## config.mk

```make
export PLATFORM = asap7
export DESIGN_NAME = kgp_cycle_ctrl
export DESIGN_NICKNAME = d
export VERILOG_FILES = /design/src/rtl/kgp_ctrl_pkg.sv /design/src/rtl/kgp_wait_timer.sv /design/src/rtl/kgp_cycle_ctrl.sv
export SDC_FILE = /design/constraint.sdc
export NUM_CORES = 1
export LEC_CHECK = 0
export BUFFER_PORTS_ARGS = -buffer_cell BUFx2_ASAP7_75t_R
export CAP_MARGIN = 20
export CORE_ASPECT_RATIO = 0.8
export CORE_MARGIN = 0.5
export CORE_UTILIZATION = 50
export CORNER = WC
export DETAILED_ROUTE_END_ITERATION = 10
export PLACE_DENSITY = 0.77
export SYNTH_ARGS = -nofsm -noshare
export SYNTH_HDL_FRONTEND = slang
export SYNTH_HIERARCHICAL = 1
export SYNTH_MINIMUM_KEEP_SIZE = 0
export SYNTH_SLANG_ARGS = --single-unit
export TNS_END_PERCENT = 10
```

## constraint.sdc

```tcl
# times in ps, capacitances in fF
create_clock -name clk -period 520 [get_ports clk]
set_input_delay 78 -clock clk [delete_from_list [all_inputs] [get_ports clk]]
set_output_delay 78 -clock clk [all_outputs]
set_load 5 [all_outputs]
```

## src/rtl/kgp_ctrl_pkg.sv

```systemverilog
// kgp_ctrl_pkg: shared state codes, op classes and defaults for the KGP-miniRISC control sequencer
package kgp_ctrl_pkg;
  typedef enum logic [2:0] {
    S_IDLE   = 3'd0,
    S_FETCH  = 3'd1,
    S_DECODE = 3'd2,
    S_EXEC   = 3'd3,
    S_MEM    = 3'd4,
    S_WB     = 3'd5,
    S_HALT   = 3'd6,
    S_BAD    = 3'd7
  } state_e;
  typedef enum logic [2:0] {
    OP_ALU    = 3'd0,
    OP_ALU_MC = 3'd1,
    OP_LOAD   = 3'd2,
    OP_STORE  = 3'd3,
    OP_BRANCH = 3'd4,
    OP_HALT   = 3'd5,
    OP_NOP    = 3'd6,
    OP_ILL    = 3'd7
  } op_e;
  localparam int MEM_TIMEOUT_DEF = 15;
endpackage

```

## src/rtl/kgp_wait_timer.sv

```systemverilog
// kgp_wait_timer: counts unacknowledged memory request cycles and flags the last allowed one
module kgp_wait_timer
  import kgp_ctrl_pkg::*;
#(
  parameter int MEM_TIMEOUT = MEM_TIMEOUT_DEF
) (
  input  logic clk,
  input  logic rst,
  input  logic clr_i,
  input  logic en_i,
  input  logic ack_i,
  output logic expire_o
);
  localparam int W = $clog2(MEM_TIMEOUT);
  localparam logic [W-1:0] LAST = W'(MEM_TIMEOUT - 1);
  logic [W-1:0] cnt_q, cnt_d;
  // count holds k-1 during the k-th request cycle, so expiry is the MEM_TIMEOUT-th unacked cycle
  always_comb begin
    cnt_d    = (clr_i || ack_i) ? '0 : en_i ? cnt_q + 1'b1 : cnt_q;
    expire_o = en_i && !ack_i && cnt_q == LAST;
  end
  // wait counter register
  always_ff @(posedge clk or negedge rst) begin
    if (!rst) cnt_q <= '0;
    else      cnt_q <= cnt_d;
  end
endmodule

```

## src/rtl/kgp_cycle_ctrl.sv

```systemverilog
// kgp_cycle_ctrl: multi-cycle fetch/decode/execute/memory/write-back sequencer with retire counter
module kgp_cycle_ctrl
  import kgp_ctrl_pkg::*;
#(
  parameter int MEM_TIMEOUT = MEM_TIMEOUT_DEF,
  parameter int CNT_W       = 16
) (
  input  logic             clk,
  input  logic             rst,
  input  logic             start,
  input  logic [2:0]       op_class,
  input  logic             mem_ack,
  input  logic             alu_done,
  output logic             pc_we,
  output logic             ir_we,
  output logic             rf_we,
  output logic             mem_req,
  output logic             mem_we,
  output logic             alu_start,
  output logic [2:0]       state,
  output logic             busy,
  output logic             err,
  output logic [CNT_W-1:0] instr_cnt
);
  state_e           state_q, state_d;
  op_e              op;
  logic             mc_q, mc_d, st_q, st_d, first_q, first_d, err_q, err_d;
  logic             retire, waiting, expire;
  logic [CNT_W-1:0] cnt_q, cnt_d;

  assign op      = op_e'(op_class);
  assign waiting = state_q == S_FETCH || state_q == S_MEM;

  kgp_wait_timer #(.MEM_TIMEOUT(MEM_TIMEOUT)) u_timer (
    .clk     (clk),
    .rst     (rst),
    .clr_i   (!waiting),
    .en_i    (waiting),
    .ack_i   (mem_ack),
    .expire_o(expire)
  );

  // next-state, datapath strobes and retire decision
  always_comb begin
    state_d   = state_q;
    mc_d      = mc_q;
    st_d      = st_q;
    first_d   = 1'b0;
    err_d     = err_q;
    retire    = 1'b0;
    pc_we     = 1'b0;
    ir_we     = 1'b0;
    rf_we     = 1'b0;
    mem_req   = 1'b0;
    mem_we    = 1'b0;
    alu_start = 1'b0;
    case (state_q)
      S_IDLE: state_d = start ? S_FETCH : S_IDLE;
      S_FETCH: begin
        mem_req = 1'b1;
        ir_we   = mem_ack;
        pc_we   = mem_ack;
        if (mem_ack) state_d = S_DECODE;
        else if (expire) begin
          err_d   = 1'b1;
          state_d = S_HALT;
        end
      end
      S_DECODE: begin
        mc_d = op == OP_ALU_MC;
        st_d = op == OP_STORE;
        case (op)
          OP_ALU, OP_ALU_MC: begin
            first_d = 1'b1;
            state_d = S_EXEC;
          end
          OP_LOAD, OP_STORE: state_d = S_MEM;
          OP_BRANCH: begin
            pc_we   = 1'b1;
            retire  = 1'b1;
            state_d = S_FETCH;
          end
          OP_NOP: begin
            retire  = 1'b1;
            state_d = S_FETCH;
          end
          OP_HALT: begin
            retire  = 1'b1;
            state_d = S_HALT;
          end
          default: begin
            err_d   = 1'b1;
            state_d = S_HALT;
          end
        endcase
      end
      S_EXEC: begin
        alu_start = mc_q && first_q;
        if (!mc_q || alu_done) state_d = S_WB;
      end
      S_MEM: begin
        mem_req = 1'b1;
        mem_we  = st_q;
        if (mem_ack) begin
          retire  = st_q;
          state_d = st_q ? S_FETCH : S_WB;
        end else if (expire) begin
          err_d   = 1'b1;
          state_d = S_HALT;
        end
      end
      S_WB: begin
        rf_we   = 1'b1;
        retire  = 1'b1;
        state_d = S_FETCH;
      end
      S_HALT: state_d = S_HALT;
      default: begin
        err_d   = 1'b1;
        state_d = S_HALT;
      end
    endcase
    cnt_d = retire ? cnt_q + 1'b1 : cnt_q;
  end

  // state, instruction flags, sticky error and retire counter
  always_ff @(posedge clk or negedge rst) begin
    if (!rst) begin
      state_q <= S_IDLE;
      mc_q    <= 1'b0;
      st_q    <= 1'b0;
      first_q <= 1'b0;
      err_q   <= 1'b0;
      cnt_q   <= '0;
    end else begin
      state_q <= state_d;
      mc_q    <= mc_d;
      st_q    <= st_d;
      first_q <= first_d;
      err_q   <= err_d;
      cnt_q   <= cnt_d;
    end
  end

  assign state     = state_q;
  assign busy      = !(state_q == S_IDLE || state_q == S_HALT);
  assign err       = err_q;
  assign instr_cnt = cnt_q;
endmodule

```

==> results.yml, run 1 <==
outcome:
  outcome: "finished clean"
floorplanning:
  die_w_um: 8.60
  core_area_um2: 44.9
  start_util_pct: 51.5
  die-height_um: 7.08
  die-area_um2: 60.9
  ios: 35
  core.rowCount: 22
clock_tree:
  clk_latency_ps: 77
  cts_buffers: 3
  cts-root-buf: "BUFx2"
  cts.sinks: 27
  cts_htree_levels: 1
  cts_tree: "built"
  clk_path_buf_depth: 2
  clkTransAtPathRegs_ps: 72
  postCtsHoldBufs: 0
  cts_resized: 0
  cts_setup_buffers: 0
drt:
  wl_per_cell_um: 1.42
  num_vias: 1704
  drt-pass1-iter-count: 3
  vias_per_cell: 6.11
  route.detailed.drc: 0
  dr.first_iter.drc_count: 70
  postRouteAntennaNets: 0
  wl_um: 395
synthesis:
  synthMostInstantiatedCell: "INVx1"
  synth_cells: 169
  synth_seq_cells: 27
  synth_area_um2: 23.1
  synth_top_area_share_pct: 44.3
  syn_area_per_cell_um2: 0.137
  ys.flop_type: "DFFASRHQNx1"
  yosys.area_share.adder_pct: 0
  synth_area_leaders: "DFFASRHQNx1 44%, XNOR2x2 7.6%, INVx1 6.1%, OR3x1 5.3%, OA21x2 3.1%"
  synth_compound_area_share_pct: 12.8
  synthTopCellsByCount: "32 x INVx1, 27 x DFFASRHQNx1, 14 x OR3x1"
  ys_types: 34
  async_flop_share_pct: 100
  ys_seq_area_share_pct: 44.3
  synth_comb_area_leader: "simple AND/OR/NAND/NOR gates"
  ys_warn_count: 33
  yosysTopAreaCell: "DFFASRHQNx1"
  synth_xor_area_share_pct: 9.14
  synth-simple-area-share_pct: 24.7
final_layout:
  final_cell_count_no_fill: 279
  drive_gt1_share_pct: 37.0
  diodes: 0
  final.fill_count: 265
  fin_nets: 244
  postLayoutCellArea_um2: 28.6
  syn_to_final_growth_pct: 23.8
timing:
  hold_viol_final: 0
  setup_tns_ps: 0
  setup_viol_count_final: 0
  tightest_slew_ps: 181
  worst_clock_skew_ps: 9.25
  min_period_ps: 486
  rsz0062_at_grt: "no"
  max_freq_mhz: 2060
  period_share_pct: 93.4
  maxSlewViolCount: 0
  max_slew_margin_pct: 43.3
global_route:
  grt_pass1_vias: 1572
  grtUsageTotal_pct: 8.46
  gr-total-overflow: 0
  grt_pass1_wl_um: 670
  grt_start_max_net_pins: 28
power:
  power_density_nw_per_um2: 9200
  vdd_drop_max_mv: 3.02
  totalPowerFinal_mw: 0.263
  leakagePower_nw: 278
worst_setup_path:
  r2r_end: "instr_cnt[2]$_DFFE_PN0P_"
  r2r_slack_ps: 47
  cp_max_fo: 7
  r2r_cells: 7
  critical_path.startpoint_type: "flip-flop"
  required_ps: 442
  path_class: "reg2out"
  r2r_start: "state[0]$_DFFE_PN0P_"
  cp-end-kind: "primary output"
  arrival_ps: 408
run:
  cap_viol_max_count: 0
placement:
  place_area_um2: 28.2
  place.gp.congestion: 0.533
  io_buffer_count: 34
  dp_cells: 275
  dpl.hpwl_um: 315
min_path:
  hp-class: "in2async"
-- logic make-up (layout without fill, tap and decap cells) --
logic type | Yosys count | count (layout)
other | 2 | 27
AND/OR/NAND/NOR | 60 | 60
XOR/XNOR | 13 | 13
buffers and inverters | 40 | 81
AO/OA/AOI/OAI | 27 | 27
flip-flops | 27 | 27
-- power breakdown --
part / leakage (nW) / internal (mW) / switching [mW]
combinational: 204 / 0.0648 / 0.0924
clock: 7.07 / 0.0110 / 0.0142
sequential: 66.1 / 0.0660 / 0.0148
-- state kept, by name, indices dropped and copies added, names as in the netlist --
name           cells
instr_cnt         16
u_timer/cnt_q      4
state              3
err                1
first_q            1
mc_q               1
st_q               1
-- cell type report --
| class | count | area [um^2] | share of cell area, % |
|---|---|---|---|
| clock buffers | 4 | 0.423 | 1.48 |
| multi-input cells | 100 | 10.8 | 37.8 |
| well taps | 44 | 1.28 | 4.48 |
| tie cells | 27 | 1.18 | 4.12 |
| flip-flops and latches | 27 | 10.2 | 35.7 |
| repair buffers | 42 | 3.06 | 10.7 |
| inverters | 35 | 1.62 | 5.65 |
-- critical path, stage by stage (launching register included) --
cell         delay [ps]
DFFASRHQNx1         132
BUFx2                59
NAND2x1              38
AND3x1               47
INVx1                14
BUFx2                41
-- stage by stage --
| step | hold WS, ps | util (%) | setup WS [ps] |
|---|---|---|---|
| 2_1_floorplan | 49.8 | - | 0.966 |
| 3_3_place_gp | 85.3 | 62.8 | 57.5 |
| 3_5_place_dp | 85.5 | 62.8 | 54.4 |
| 4_1_cts | 20.9 | 63.8 | 34.8 |
| 5_1_grt | 21.1 | 63.8 | 18.7 |
| 6_report | 20.7 | 63.8 | 34.2 |
-- worst max path at each step --
| stage | start | endpoint | slack, ps |
|---|---|---|---|
| 6_report | state[1]$_DFFE_PN0P_ | busy | 34 |
| 5_1_grt | state[1]$_DFFE_PN0P_ | busy | 19 |
| 4_1_cts | state[1]$_DFFE_PN0P_ | busy | 35 |
| 3_5_place_dp | state[0]$_DFFE_PN0P_ | instr_cnt[2]$_DFFE_PN0P_ | 54 |
| 3_3_place_gp | state[0]$_DFFE_PN0P_ | instr_cnt[2]$_DFFE_PN0P_ | 57 |
| 2_1_floorplan | state[2]$_DFFE_PN0P_ | state[1]$_DFFE_PN0P_ | 1 |
-- per-layer routing --
layer  track usage, %  up-vias  routed length, um
M1                  -      662                  -
M2               19.9      904                151
M3               16.5      112                191
M4               2.19       26                 34
M5               2.85        0                 17
M6                  0        0                  0
M7                  0        -                  0
-- cell usage in the layout, fill, tap and decap left out, drive strengths merged --
cell / count
BUF: 46
INV: 35
DFFASRHQN: 27
TIEHI: 27
OR3: 14
XNOR2: 13
AND3: 9
AO21: 9
OR4: 9
OA21: 7
NAND2: 7
AND2: 6
NOR2: 5
OAI21: 4
AND4: 4
OR5: 4
AOI21: 2
OA22: 1
OA211: 1
AO32: 1
AO22: 1
OR2: 1
AND5: 1
AO31: 1
(Power assumes the default switching activity.)
==> run 2: changes to the inputs <==
==> constraint.sdc (replaced) <==
# times in ps, capacitances in fF
create_clock -name clk -period 520 [get_ports clk]
set_input_delay 0 -clock clk [delete_from_list [all_inputs] [get_ports clk]]
set_output_delay 0 -clock clk [all_outputs]
set_load 5 [all_outputs]
==> results.yml, run 2 (same netlist as run 1, synthesis figures left out) <==
drt:
  route.detailed.drc: 0
  vias_per_cell: 6.07
  postRouteAntennaNets: 0
  drt-pass1-iter-count: 4
  wl_per_cell_um: 1.41
  dr.first_iter.drc_count: 44
  num_vias: 1784
  wl_um: 414
worst_setup_path:
  required_ps: 578
  cp-end-kind: "flip-flop"
  cp_max_fo: 14
  critical_path.startpoint_type: "flip-flop"
  cpLargestDelayFamily: "flip-flops"
  crit_chain: "BUFx2 > NAND2x1 > AO21x1 > OA22x2 > BUFx2 > OR3x1 > XNOR2x2"
  path_class: "reg2reg"
  crit_cells: 7
  path_buf_inv: 2
  crit_top_cell: "BUFx2"
  slowest_stage: "DFFASRHQNx1"
  cp_slowest_stage_delay_ps: 115
  r2r_cells: 7
  arrival_ps: 531
clock_tree:
  cts_buffers: 3
  clk_path_buf_depth: 2
  cts_setup_buffers: 0
  clkTransAtPathRegs_ps: 67
  cts_tree: "built"
  cts_htree_levels: 1
  clk_latency_ps: 77
  cts.sinks: 27
  cts-root-buf: "BUFx2"
min_path:
  hp-class: "in2reg"
  holdPathStages: 5
timing:
  hold_viol_final: 0
  maxSlewViolCount: 0
  tightest_slew_ps: 180
  min_period_ps: 473
  setup_viol_count_final: 0
  max_freq_mhz: 2120
  period_share_pct: 90.9
  setup_tns_ps: 0
  rsz0062_at_grt: "no"
  worst_clock_skew_ps: 9.51
  max_slew_margin_pct: 43.7
floorplanning:
  start_util_pct: 51.5
  die_w_um: 8.60
  core_area_um2: 44.9
  core.rowCount: 22
  ios: 35
  die-height_um: 7.08
  die-area_um2: 60.9
run:
  cap_viol_max_count: 0
final_layout:
  layout_commonest_cell: "BUFx2"
  layout_common_cells: "60 x BUFx2, 31 x INVx1, 27 x DFFASRHQNx1, 27 x TIEHIx1, 14 x OR3x1"
  diodes: 0
  fin_nets: 259
  final_cell_count_no_fill: 294
  syn_to_final_growth_pct: 28.6
  drive_gt1_share_pct: 40.8
  largest_reg_flops: 16
power:
  leakagePower_nw: 293
  power_density_nw_per_um2: 8930
  vdd_drop_max_mv: 3.04
global_route:
  grtUsageTotal_pct: 8.83
  grt_start_max_net_pins: 28
  grt_pass1_vias: 1672
  gr-total-overflow: 0
  grt_pass1_wl_um: 700
placement:
  dpl.hpwl_um: 315
  place.gp.congestion: 0.533
  dp_cells: 275
  io_buffer_count: 34
outcome:
  outcome: "finished clean"
## run 2: layout make-up
type / count / area [um^2]
repair buffers: 57 / 4.16
flip-flops and latches: 27 / 10.2
well taps: 44 / 1.28
clock buffers: 4 / 0.423
fillers: 259 / 15.2
tie cells: 27 / 1.18
multi-input cells: 100 / 10.8
inverters: 35 / 1.62
## run 2: metrics by stage
stage / total power [mW] / hold WS [ps] / area, um^2 / worst slack, ps / util (%)
after CTS: 0.265 / 4.85 / 29.7 / 49.6 / 66.2
after global routing: 0.275 / 7.84 / 29.7 / 31.8 / 66.2
after floorplan: 0.207 / -28.2 / 24.4 / 0.966 / -
after global placement: 0.238 / 41.2 / 28.2 / 57.5 / 62.8
after detailed placement: 0.239 / 41.5 / 28.2 / 54.4 / 62.8
final: 0.266 / 8.80 / 29.7 / 47.3 / 66.2
## run 2: final timing paths
check	startpoint	to	slack, ps
setup / recovery	state[0]$_DFFE_PN0P_	instr_cnt[2]$_DFFE_PN0P_	47
hold reg to reg	err$_DFFE_PN0P_	err$_DFFE_PN0P_	81
setup reg to reg	state[0]$_DFFE_PN0P_	instr_cnt[2]$_DFFE_PN0P_	47
hold / removal	op_class[2]	first_q$_DFF_PN0_	9
max in group asynchronous	rst	state[0]$_DFFE_PN0P_	460
min in group asynchronous	rst	instr_cnt[6]$_DFFE_PN0P_	10
## run 2: worst reg2reg max path: stages, from the launching register on
cell,delay [ps]
DFFASRHQNx1,115
BUFx2,65
NAND2x1,26
AO21x1,35
OA22x2,66
BUFx2,51
OR3x1,52
XNOR2x2,47
## run 2: metal layers
| layer | vias up | track usage, % | wire [um] |
|---|---|---|---|
| M1 | 692 | - | - |
| M2 | 944 | 20.1 | 155 |
| M3 | 122 | 17.9 | 206 |
| M5 | 0 | 2.71 | 16 |
| M4 | 26 | 2.32 | 36 |
| M6 | 0 | 0 | 0 |
| M7 | - | 0 | 0 |
## run 2: power breakdown
part           internal (mW)  total [mW]  leakage (nW)  switching (mW)
clock network         0.0110      0.0254          7.07          0.0143
logic                 0.0663       0.159           220          0.0928
registers             0.0660      0.0808          66.1          0.0148
## run 2: what timing repair did
item,4_1_cts,5_1_grt
hold buffers,15,0
resized for setup,0,0
hold endpoints to repair,36,0
endpoints found under the setup margin,0,0
==> run 3: changes to the inputs <==
Settings changed: BUFFER_PORTS_ARGS -buffer_cell BUFx2_ASAP7_75t_R to not set, CORE_UTILIZATION 50 to 56, DONT_BUFFER_PORTS set to 1.
==> results.yml, run 3 (same netlist as run 1, synthesis figures left out) <==
outcome:
  outcome: "finished clean"
worst_setup_path:
  crit_start: "state[2]$_DFFE_PN0P_"
  r2r_slack_ps: 22
  cp_max_fo: 7
  critical_path.startpoint_type: "flip-flop"
  required_ps: 570
  arrival_ps: 548
  r2r_start: "state[2]$_DFFE_PN0P_"
  path_class: "reg2reg"
  cp-end-kind: "flip-flop"
global_route:
  grtUsageTotal_pct: 10.0
  gr-total-overflow: 0
  grt_pass1_vias: 1583
  grt_start_max_net_pins: 28
  grt_pass1_wl_um: 685
clock_tree:
  clk_path_buf_depth: 2
  cts_resized: 0
  clk_latency_ps: 76
  clkTransAtPathRegs_ps: 65
  cts_htree_levels: 1
  cts_tree: "built"
  cts.sinks: 27
  cts_buffers: 3
  cts-root-buf: "BUFx2"
final_layout:
  multi_input_area_um2: 10.8
  syn_to_final_growth_pct: 19.2
  drive_gt1_share_pct: 33.6
  final.fill_count: 216
  post-route-util_pct: 68.2
  largest_reg_flops: 16
  layout_common_cells: "34 x BUFx2, 31 x INVx1, 27 x DFFASRHQNx1, 27 x TIEHIx1, 14 x OR3x1"
  seq_area_um2: 10.2
  diodes: 0
  fin_nets: 232
  layout_commonest_cell: "BUFx2"
floorplanning:
  die-height_um: 6.75
  ios: 35
  core.rowCount: 21
  die_w_um: 8.18
  start_util_pct: 57.2
  die-area_um2: 55.2
  core_area_um2: 40.4
power:
  power_density_nw_per_um2: 8780
  leakagePower_nw: 260
  switching_power_mw: 0.117
  vdd_drop_max_mv: 2.82
  comb_power_share_pct: 57.7
  power.internal_mw: 0.125
  power_frac_seq_pct: 34.2
  switching_share_pct: 48.3
  pwr-share-clk_pct: 8.1
drt:
  wl_per_cell_um: 1.59
  dr.first_iter.drc_count: 23
  vias_per_cell: 6.44
  route.detailed.drc: 0
  postRouteAntennaNets: 0
  num_vias: 1706
  drt-pass1-iter-count: 2
  wl_um: 421
min_path:
  hp-class: "in2reg"
  worstHoldStart: "op_class[0]"
placement:
  place.gp.congestion: 0.520
  io_buffer_count: 0
  dpl.hpwl_um: 303
timing:
  worst_clock_skew_ps: 9.31
  max_slew_margin_pct: 43.3
  period_share_pct: 95.8
  hold_viol_final: 0
  rsz0062_at_grt: "no"
  max_freq_mhz: 2010
  min_period_ps: 498
  maxSlewViolCount: 0
  setup_tns_ps: 0
  setup_viol_count_final: 0
  tightest_slew_ps: 181
run:
  cap_viol_max_count: 0
## run 3: changes by cell type in the layout (fill, tap and decap cells not counted), sizes merged
cell / before / now
BUF: 61 / 34
## run 3: layout make-up
| class | instances | share of cell area, % |
|---|---|---|
| multi-input combinational | 100 | 39.3 |
| inverter | 35 | 5.87 |
| tap | 42 | 4.44 |
| sequential | 27 | 37.1 |
| clock buffer | 4 | 1.06 |
| tie | 27 | 4.28 |
| timing repair buffer | 30 | 7.93 |
## run 3: per-layer routing
metal | vias to the layer above | wire length [um] | track usage, %
M6 | 0 | 0 | 0
M2 | 907 | 153 | 23.1
M3 | 136 | 206 | 20.9
M7 | - | 0 | 0
M1 | 640 | - | -
M4 | 23 | 45 | 3.38
M5 | 0 | 15 | 1.93
## run 3: metrics by stage
step | instance area (um^2) | power (mW) | setup slack (ps) | std cells | hold slack (ps)
after floorplan | 24.4 | 0.207 | 0.966 | 194 | -28.2
after global placement | 25.6 | 0.215 | 48.6 | 238 | -27.7
after detailed placement | 25.6 | 0.217 | 34.0 | 238 | -27.7
after CTS | 27.5 | 0.242 | 26.3 | 264 | 0.125
after global routing | 27.6 | 0.250 | 10.9 | 265 | 0.630
final | 27.6 | 0.242 | 21.9 | 265 | 5.44
## run 3: path summary, 6_finish.rpt
check                                                to  depth (start not counted)
min in group asynchronous  u_timer/cnt_q[3]$_DFFE_PN0P_                          4
hold / removal                     state[2]$_DFFE_PN0P_                          4
hold reg to reg                         err$_DFFE_PN0P_                          1
max in group asynchronous              st_q$_DFFE_PN0P_                          4
setup / recovery                   state[1]$_DFFE_PN0P_                          9
setup reg to reg                   state[1]$_DFFE_PN0P_                          9
## run 3: power by group through the flow
stage | Sequential, mW | Combinational, mW | Clock [mW]
finish | 0.0828 | 0.139 | 0.0196
global route | 0.0843 | 0.145 | 0.0213
CTS | 0.0825 | 0.139 | 0.0202
detailed placement | 0.0839 | 0.133 | 0
global placement | 0.0833 | 0.132 | 0
floorplan | 0.0811 | 0.126 | 0
## run 3: timing repair
action | CTS | global route
hold buffers | 22 | 1
setup buffers | 0 | 0
endpoints found under the hold margin | 38 | 1
## run 3: worst max-delay path: stages, from the launching register on
cell and delay (ps):
DFFASRHQNx1 147, INVx3 37, AND2x4 35, OA21x2 32, AND3x1 37, AND4x2 62
NOR2x1 26, OR3x1 48, AO21x1 34, NAND2x1 16
